`config.mk`:
```
export PLATFORM = ihp-sg13g2
export DESIGN_NAME = popcount_frame_accumulator
export DESIGN_NICKNAME = d
export VERILOG_FILES = /design/src/rtl/popcount_frame_accumulator.sv
export SDC_FILE = /design/constraint.sdc
export NUM_CORES = 1
export LEC_CHECK = 0
export ABC_AREA = 1
export BUFFER_PORTS_ARGS = -buffer_cell sg13g2_buf_4
export CAP_MARGIN = 20
export CELL_PAD_IN_SITES_DETAIL_PLACEMENT = 0
export CELL_PAD_IN_SITES_GLOBAL_PLACEMENT = 2
export CORE_UTILIZATION = 40
export CTS_CLUSTER_DIAMETER = 200
export CTS_CLUSTER_SIZE = 4
export DETAILED_ROUTE_END_ITERATION = 10
export PLACE_DENSITY_LB_ADDON = 0.1
export SLEW_MARGIN = 10
export SYNTH_ARGS = -nofsm -noshare
export SYNTH_HDL_FRONTEND = slang
export SYNTH_SLANG_ARGS = --single-unit
```
`constraint.sdc`:
```
create_clock -name clk -period 2.64 [get_ports clk]
set_clock_uncertainty 0.2 [all_clocks]
set_input_delay 0.66 -clock clk [delete_from_list [all_inputs] [get_ports clk]]
set_output_delay 0.66 -clock clk [all_outputs]
set_load 0.02 [all_outputs]
```
`src/rtl/popcount_frame_accumulator.sv`:
```
// Per-frame ones-count and majority-word statistics over FRAME_LEN 3-bit words; result valid the cycle after the last accept.
// Backpressure: in_ready drops while a result waits in HOLD, so upstream stalls until the consumer takes it (one bubble per frame).
module popcount_frame_accumulator #(
  parameter int FRAME_LEN = 8,
  parameter int SUM_W     = 5,
  parameter int MAJ_W     = 4
) (
  input  logic             clk,
  input  logic             rst_n,
  input  logic             clear,
  input  logic             in_valid,
  output logic             in_ready,
  input  logic [2:0]       in_bits,
  output logic             out_valid,
  input  logic             out_ready,
  output logic [SUM_W-1:0] out_sum,
  output logic [MAJ_W-1:0] out_maj,
  output logic [7:0]       frame_cnt
);

  typedef enum logic {ACCUM = 1'b0, HOLD = 1'b1} state_t;

  localparam logic [7:0] IDX_LAST = 8'(FRAME_LEN - 1);

  state_t           state_q, state_d;
  logic [SUM_W-1:0] sum_q, sum_nxt;
  logic [MAJ_W-1:0] maj_q, maj_nxt;
  logic [7:0]       idx_q;
  logic [1:0]       pc;
  logic             accept, last_word, out_hs;

  assign in_ready  = (state_q == ACCUM);
  assign out_valid = (state_q == HOLD);

  assign pc        = {1'b0, in_bits[0]} + {1'b0, in_bits[1]} + {1'b0, in_bits[2]};
  assign accept    = in_valid && in_ready;
  assign last_word = (idx_q == IDX_LAST);
  assign out_hs    = out_valid && out_ready;

  // Running totals including the word currently on the bus
  assign sum_nxt = sum_q + SUM_W'(pc);
  assign maj_nxt = maj_q + MAJ_W'(pc[1]);

  always_ff @(posedge clk or negedge rst_n) begin
    if (!rst_n) begin
      state_q <= ACCUM;
    end else begin
      state_q <= state_d;
    end
  end

  always_comb begin
    state_d = state_q;
    if (clear) begin
      state_d = ACCUM;
    end else begin
      case (state_q)
        ACCUM:   if (accept && last_word) state_d = HOLD;
        HOLD:    if (out_hs) state_d = ACCUM;
        default: state_d = ACCUM;
      endcase
    end
  end

  // clear wins over both a simultaneous accept and a simultaneous output handshake
  always_ff @(posedge clk or negedge rst_n) begin
    if (!rst_n) begin
      sum_q     <= '0;
      maj_q     <= '0;
      idx_q     <= '0;
      out_sum   <= '0;
      out_maj   <= '0;
      frame_cnt <= '0;
    end else if (clear) begin
      sum_q <= '0;
      maj_q <= '0;
      idx_q <= '0;
    end else begin
      if (accept) begin
        if (last_word) begin
          out_sum <= sum_nxt;
          out_maj <= maj_nxt;
          sum_q   <= '0;
          maj_q   <= '0;
          idx_q   <= '0;
        end else begin
          sum_q <= sum_nxt;
          maj_q <= maj_nxt;
          idx_q <= idx_q + 8'd1;
        end
      end
      if (out_hs) begin
        frame_cnt <= frame_cnt + 8'd1;
      end
    end
  end

endmodule

```
== Yosys cells after proc, flatten, opt, wreduce, memory -nomap -nowiden ==
Cells that the tools add are included.
Storage, ports and cells
  bits in registers: 35
  bits of input ports: 8
  output and inout port bits: 19
  logic and storage cells: 35
Operators by class
  $add $sub $neg: 6
  equality and inequality tests: 1
  muxes and demuxes: 13
  bitwise operators: 2
  reduce and logical (&&, ||, !) cells: 6
Operators with widths (count)
  8-bit 2-to-1 mux: 3
  8-bit by 1-bit adder with 8-bit output, second input constant: 2
  5-bit 2-to-1 mux: 3
  4-bit 2-to-1 mux: 3
  8-bit by 3-bit == test with 1-bit output, second input constant: 1
  5-bit by 2-bit adder with 5-bit output: 1
  4-bit by 1-bit adder with 4-bit output: 1
  1-bit logical AND: 3
  1-bit 2-to-1 mux: 3
  3-bit AND reduction: 1
  1-bit by 1-bit adder with 2-bit output: 1
  2-bit by 1-bit adder with 2-bit output: 1
  1-bit inverter: 2
  1-bit case mux with 2 select lines: 1
  2-bit AND reduction: 1
  2-bit nonzero test: 1

== Logic depth before layout (Yosys ltp) ==
Gate-level depths: netlist of run 1.
  word-level depth: 6
  mapped depth: 12
  depth with buffers taken out: 12

== Worst setup path after synthesis of run 1 ==
No wires, ideal clock.
  path type: input-to-reg
  start point: input out_ready
  end point: register frame_cnt[7]
  library setup time: 0.124 ns
  arrival: 1.338 ns
  required time: 2.316 ns
  setup slack: 0.977 ns
  stages: 9
  path buffers: 0
  cells stage by stage: inv_2 -> nor3_2 -> and2_2 -> nand2_2 -> nor2b_2 -> nand2_2 -> nor2b_2 -> nand3_1 -> xnor2_1
Between the ends
  cells in the longest elaborated chain, start to end: 2
Ends and longest elaborated chain
  from (decl): RTL line 15  | input logic out_ready,
  1-bit logical AND: RTL line 38  | assign out_hs = out_valid && out_ready;
  2-bit AND reduction (no source line)
  to (signal assigned): RTL line 93  | frame_cnt <= frame_cnt + 8'd1;
  to (decl): RTL line 18  | output logic [7:0] frame_cnt
Every way passes these cells.
A chain may end at the register's enable or synchronous reset.

== Final worst setup path of run 1 ==
  start point: input in_valid
  end point: register out_sum[1]
Between the ends
  cells in the longest elaborated chain, start to end: 2
Ends and longest elaborated chain
  from (decl): RTL line 11  | input logic in_valid,
  1-bit logical AND: RTL line 36  | assign accept = in_valid && in_ready;
  3-bit AND reduction (no source line)
  to (signal assigned): RTL line 81  | out_sum <= sum_nxt;
  to (decl): RTL line 16  | output logic [SUM_W-1:0] out_sum,
Every way passes these cells.

==> results.md, run 1 <==
| Parameter | Value |
|---|---|
| Avg Inst Size Synth | 17.1 sq um |
| Max FO, Critical Path | 7 |
| Post-synthesis cell count | 177 |
| Most frequent cells in the layout | buf_4 (35), dfrbpq_1 (35), nand2_1 (31) |
| Result of the run | finished, final reports clean |
| Final routed wire length divided by cell count | 21.9 microns |
| Clock transition at the registers of the reported paths | 0.04 ns |
| Cell count of the worst hold path | 1 |
| Normalized max-slew margin | 89.1% |
| Proportion of layout cells with a drive suffix above 1 | 23.0% |
| Crit path required time | 2.55 ns |
| GR Util All Layers | 4.97% |
| Global-route wire length before repair | 7.88 mm |
| Setup repair after global routing missed its margin | false |
| Max IR drop VDD | 3.47 mV |
| Start-to-end type of the worst setup path | in2reg |
| Crit-path slowest cell | nor2b_1 |
| Final Cycle Share | 65.9% |
| Ratio of routed vias to standard cells | 5.61 |
| Metal3 routing resource usage after global routing | 7.85% |
| Largest net degree at the start of global routing | 9 |
| HPWL Detailed | 3.68 mm |
| Metal4 GRT Util | 0% |
| Setup tns final | 0 ns |
| Die ar. | 14900 sq um |
| Synthesized netlist net count | 185 |
| Final hold violations | 0 |
| Total via count after detailed routing | 1245 |
| Vertical extent of the die | 122 microns |
| Inserted Clock Buffers | 9 |
| Kind of end point of the critical path | register |
| Worst-Margin Slew | 0.273 ns |
| Pwr Density | 308 nW/um^2 |
| Internal Power | 0.921 mW |
| Post-layout total power | 1.11 mW |
| Worst hold path type | reg2reg |
| Worst stage delay on the critical path | 0.29 ns |
| Total number of nets in the final design | 227 |
| Area overhead of the layout relative to synthesis | 18.8% |
| Upper clock frequency limit | 575 MHz |
| Critical Path Start Type | input pin |
| Cells along the critical path | buf_4 > nand2_1 > nor2_1 > nor2b_1 > buf_1 > mux2_1 |
| Final period demand of the worst path | 1.74 ns |
| Critical path arrival | 1.65 ns |
| Sequential fraction of the synthesis area | 56.5% |
| Routed Antenna Nets | 0 |
| Share of power burned in combinational logic | 7.7% |
| Number of tap cells inserted | 0 |
| Cell area after synthesis | 3030 sq um |
| Utilization of the core after routing | 50.2% |
| Switching power | 0.190 mW |
| Sequential Power Share | 68.9% |
| Post-CTS setup-driven buffer insertion count | 0 |
| Pins over their slew limit | 0 |
| Number of remaining DRC errors | 0 |
| Number of antenna repair diodes | 0 |
| Standard-cell row count | 22 |
| Pre-Repair DR Iteration Count | 4 |
| Cell at the root of the clock tree | buf_4 |
| Cell total after placement | 208 |
| Clock net sink count | 35 |
| Total of buffers placed on input and output ports | 26 |
| Leakage power figure | 238 nW |
| DIE WIDTH | 122 microns |
| TritonCTS clock tree | done |
| Wire length after detailed routing | 4.86 mm |
| Switching share of power | 17.1% |
| Count of different cell masters after synthesis | 24 |
| Leftover overflow at the end of global routing | 0 |
| Vias in the first global route | 1309 |
| Number of buffers on the longest clock path | 2 |
| Pins over their fanout limit | 0 |
| Max-capacitance violation count | 0 |
| Metal2 track utilization from global routing | 12.6% |
| Yosys Warn Count | 1 |
| GPL Wtd Cong | 0.463 |
| Antenna violations before repair | 0 |
| Count of boundary I/O pins | 27 |
| Insertion delay to the later sink of the worst-skew pair | 0.23 ns |
| Floorplan Core Area | 7190 sq um |
| Gr busiest metal | Metal2 |
| Clock network fraction of total power | 23.4% |
| Flop and latch count out of synthesis | 35 |
| Final std cells w/o fill | 222 |
| Initial Util | 42.2% |
| Starting DRT DRC Count | 37 |
| Number of levels the H-tree was split into | 3 |
| Final-report setup violation count | 0 |
| Resize count post-CTS | 0 |
| Cts-stage hold buffer count | 0 |
| Worst Reg2Reg Path Length in Cells | 6 |
[power by group through the flow]
stage | clock network, mW | registers, mW | logic, mW
after floorplan | 0 | 0.778 | 0.0443
after global placement | 0 | 0.774 | 0.0843
after detailed placement | 0 | 0.775 | 0.0864
after CTS | 0.272 | 0.766 | 0.0872
after global routing | 0.296 | 0.767 | 0.0963
final | 0.260 | 0.766 | 0.0854
[area by class of cell]
class,count,area [sq um]
sequential,35,1710
clock buffer,9,131
inverter,27,154
multi-input combinational,113,1150
clock inverter,5,27.2
timing repair buffer,33,430
fill,437,3580
[synth_stat cells]
master / instances / area (sq um)
dfrbpq_1: 35 / 1710
nand2_1: 31 / 225
inv_1: 25 / 136
o21ai_1: 13 / 118
xnor2_1: 11 / 160
nor2_1: 9 / 65.3
mux2_1: 7 / 127
nand3_1: 7 / 63.5
a21oi_1: 6 / 54.4
nand2_2: 6 / 65.3
xor2_1: 6 / 87.1
nor3_1: 5 / 45.4
nor2_2: 3 / 32.7
nand4_1: 2 / 21.8
nor2b_2: 2 / 25.4
and2_2: 1 / 10.9
buf_1: 1 / 7.26
buf_2: 1 / 9.07
inv_2: 1 / 7.26
inv_4: 1 / 10.9
nand2b_1: 1 / 9.07
nand3b_1: 1 / 12.7
nor2b_1: 1 / 9.07
nor3_2: 1 / 16.3
[through the flow]
stage	hold slack, ns	instance area, sq um	setup WS (ns)
after floorplan	0.0799	3030	0.977
after global placement	0.0730	3450	0.676
after detailed placement	0.0795	3450	0.638
after CTS	0.0958	3610	0.875
after global routing	0.111	3610	0.789
final	0.0905	3610	0.900
[cells by family (layout without fill, tap and decap cells)]
| kind of cell | after synthesis | in the layout | synth area share [%] |
|---|---|---|---|
| multiplexers | 7 | 7 | 4.19 |
| XOR/XNOR | 17 | 17 | 8.13 |
| AO/OA/AOI/OAI | 19 | 19 | 5.68 |
| flip-flops | 35 | 35 | 56.5 |
| AND/OR/NAND/NOR | 70 | 70 | 19.9 |
| buffers and inverters | 29 | 74 | 5.62 |
[worst paths after layout]
check	startpoint	endpoint	slack (ns)
worst max-delay path	in_valid	out_sum[1]	0.90
worst min-delay path	frame_cnt[7]	frame_cnt[7]	0.09
worst max register to register	idx_q[0]	out_sum[1]	1.09
worst min register to register	frame_cnt[7]	frame_cnt[7]	0.09
max in group asynchronous	rst_n	sum_q[3]	1.32
min in group asynchronous	rst_n	idx_q[3]	0.44
[worst max-delay path, delay by kind of cell]
family / cells / cell delay, ns
buffers and inverters: 2 / 0.29
multiplexers: 1 / 0.19
AND/OR/NAND/NOR: 3 / 0.50
[per-layer routing]
metal   vias up  share of wire (%)  wire, microns
Metal3        9                 44           2140
Metal1      676                  -              -
Metal4        0               0.68             33
Metal5        -                  0              0
Metal2      560                 55           2680
[registers in the layout, summed over array words and instances (netlist names)]
register	flops
frame_cnt	8
idx_q	8
maj_q	4
out_maj	4
out_sum	5
out_valid	1
sum_q	5
(Power assumes the default switching activity.)
==> run 2: changes to the inputs <==
CORE_UTILIZATION = 34   (was 40)
clock period = 1.6 ns   (was 2.64 ns; I/O delays follow)
==> run 2 against run 1 <==
Effect of this change:
- hold slack gained 0.0031 ns
- clock power grew 62%
- wire length grew 0.93%
- critical path type is now reg2reg
- critical endpoint unchanged
- largest cell class unchanged
- largest power group unchanged
==> results.md, run 2 (same netlist as run 1, synthesis figures left out) <==
| Parameter | Value | Change |
|---|---|---|
| Leftover overflow at the end of global routing | 0 | unchanged |
| Capture instance of the worst register-to-register path | out_sum[1] |  |
| Post-route Metal2 wirelength | 2.71 mm | +1.3% |
| Result of the run | finished, final reports clean |  |
| Register-to-Register Setup Slack | 0.20 ns | -0.89 ns |
| Final Cycle Share | 87.8% |  |
| Worst hold path type | reg2reg |  |
| Total length of routed Metal4 wires | 18 microns | -45% |
| Utilization of the core after routing | 42.8% | -7.3 points |
| Floorplan Core Area | 8530 sq um | +19% |
| TritonCTS clock tree | done |  |
| Top Family by Delay on Critical Path | simple AND/OR/NAND/NOR gates |  |
| Final period demand of the worst path | 1.40 ns |  |
| Critical path depth in cells | 6 | unchanged |
| Die ar. | 16800 sq um | +12% |
| Buffering stage count on the worst path with inverters included | 1 | -1 |
| Pins over their slew limit | 0 | unchanged |
| Number of buffers on the longest clock path | 2 | unchanged |
| Most frequent cells in the layout | buf_4 (36), dfrbpq_1 (35), nand2_1 (31) |  |
| Normalized max-slew margin | 90.8% | +1.7 points |
| Cell at the root of the clock tree | buf_4 |  |
| Wire length on Metal3 | 2.17 mm | +1.2% |
| Total via count after detailed routing | 1202 | -3.5% |
| GR Util All Layers | 4.43% | -0.54 points |
| Pins over their fanout limit | 0 | unchanged |
| Upper clock frequency limit | 712 MHz |  |
| Worst stage delay on the critical path | 0.22 ns | -0.07 ns |
| Pre-Repair DR Iteration Count | 4 | unchanged |
| Final-report setup violation count | 0 | unchanged |
| Final setup margin | 0.196 ns | -0.704 ns |
| Starting DRT DRC Count | 29 | -22% |
| Count of boundary I/O pins | 27 | unchanged |
| Resize count post-CTS | 0 | unchanged |
| Worst reg2reg startpoint | idx_q[0] |  |
| GPL Wtd Cong | 0.454 | -2.1% |
| Worst Reg2Reg Path Length in Cells | 6 | unchanged |
| Final routed wire length divided by cell count | 21.7 microns | -0.86% |
| Total of buffers placed on input and output ports | 26 | unchanged |
| Setup tns final | 0 ns | unchanged |
| Crit path to | out_sum[1] |  |
| Post-Place Setup Slack | 0.0122 ns | -0.626 ns |
| Worst-Margin Slew | 0.230 ns | -0.0425 ns |
| Final hold violations | 0 | unchanged |
| Insertion delay to the later sink of the worst-skew pair | 0.22 ns | about the same |
| Vias in the first global route | 1312 | +0.23% |
| Post-CTS setup-driven buffer insertion count | 0 | unchanged |
| Setup repair after global routing missed its margin | false |  |
| Number of remaining DRC errors | 0 | unchanged |
| Max FO, Critical Path | 7 | unchanged |
| Crit path required time | 1.51 ns | -1.04 ns |
| HPWL Detailed | 3.81 mm | +3.6% |
| Clock transition at the registers of the reported paths | 0.04 ns | about the same |
| Inserted Clock Buffers | 9 | unchanged |
| Critical Path Start Type | register |  |
| Number of levels the H-tree was split into | 3 | unchanged |
| Registers with the highest flip-flop counts | frame_cnt (8), idx_q (8) |  |
| Kind of end point of the critical path | register |  |
| Area overhead of the layout relative to synthesis | 20.5% |  |
| Routed Antenna Nets | 0 | unchanged |
| Total number of nets in the final design | 231 | +1.8% |
| Max-capacitance violation count | 0 | unchanged |
| Largest net degree at the start of global routing | 9 | unchanged |
| Antenna violations before repair | 0 | unchanged |
| Clock net sink count | 35 | unchanged |
| Critical path arrival | 1.31 ns | -0.34 ns |
| Crit-path slowest cell | dfrbpq_1 |  |
| Leakage power figure | 325 nW | +36% |
| Number of tap cells inserted | 0 | unchanged |
| Global-route wire length before repair | 7.93 mm | +0.65% |
| Pwr Density | 501 nW/um^2 | +62% |
| Post-layout total power | 1.83 mW | +65% |
| Start point of the critical path | idx_q[0] |  |
| Commonest non-fill, non-tap cell in the layout | buf_4 |  |
| Proportion of layout cells with a drive suffix above 1 | 23.0% | +0.036 points |
| Start-to-end type of the worst setup path | reg2reg |  |
| Ratio of routed vias to standard cells | 5.32 | -5.2% |
| Cells along the critical path | nand2_2 > nor2_1 > nand4_1 > nor2b_1 > buf_1 > mux2_1 |  |
| Wire length after detailed routing | 4.90 mm | +0.93% |
| Initial Util | 35.5% | -6.7 points |
| Number of antenna repair diodes | 0 | unchanged |
| Max IR drop VDD | 3.15 mV | -9.2% |
| DIE WIDTH | 129 microns | +6.0% |
| Cts-stage hold buffer count | 0 | unchanged |
| Vertical extent of the die | 129 microns | +6.0% |
| Standard-cell row count | 24 | +9.1% |
-- run 2: cell count changes in the layout (fill, tap and decap cells not counted) --
cell   change
buf_8      +1
buf_4      +1
buf_2      -1
buf_1      +3
-- run 2: worst min-delay path by stage --
stage / startpoint / endpoint / slack [ns] / depth (start not counted)
2_1_floorplan: idx_q[4] / idx_q[4] / 0.08 / 2
3_3_place_gp: frame_cnt[7] / frame_cnt[7] / 0.07 / 1
3_5_place_dp: frame_cnt[0] / frame_cnt[0] / 0.08 / 1
4_1_cts: frame_cnt[0] / frame_cnt[0] / 0.1 / 1
5_1_grt: frame_cnt[0] / frame_cnt[0] / 0.11 / 1
6_report: frame_cnt[0] / frame_cnt[0] / 0.09 / 1
-- run 2: where the power goes --
part           total, mW  switching (mW)  internal [mW]
clock              0.420           0.205          0.215
combinational      0.147          0.0817         0.0649
sequential          1.26          0.0199           1.24
total               1.83           0.306           1.52
-- run 2: cell type report --
| type | instances | area, sq um |
|---|---|---|
| Clock buffer | 9 | 131 |
| Clock inverter | 5 | 27.2 |
| Fill cell | 518 | 4880 |
| Inverter | 27 | 154 |
| Multi-Input combinational cell | 113 | 1150 |
| Sequential cell | 35 | 1710 |
| Timing Repair Buffer | 37 | 481 |
-- run 2: routing by layer --
metal   share of wire [%]  GRT usage [%]
Metal5                  0              0
Metal2                 55           10.8
Metal4               0.37              0
Metal3                 44           7.28
-- run 2: stage by stage --
step / cells / hold slack, ns / cell area [sq um]
3_3_place_gp: 212 / 0.0737 / 3500
5_1_grt: 226 / 0.115 / 3660
2_1_floorplan: 177 / 0.0799 / 3030
4_1_cts: 226 / 0.0974 / 3660
6_report: 226 / 0.0936 / 3660
3_5_place_dp: 212 / 0.0810 / 3500
-- run 2: worst register-to-register path: stages, from the launching register on --
cell and delay [ns]:
dfrbpq_1 0.22, nand2_2 0.08, nor2_1 0.10, nand4_1 0.15, nor2b_1 0.11, buf_1 0.22, mux2_1 0.21
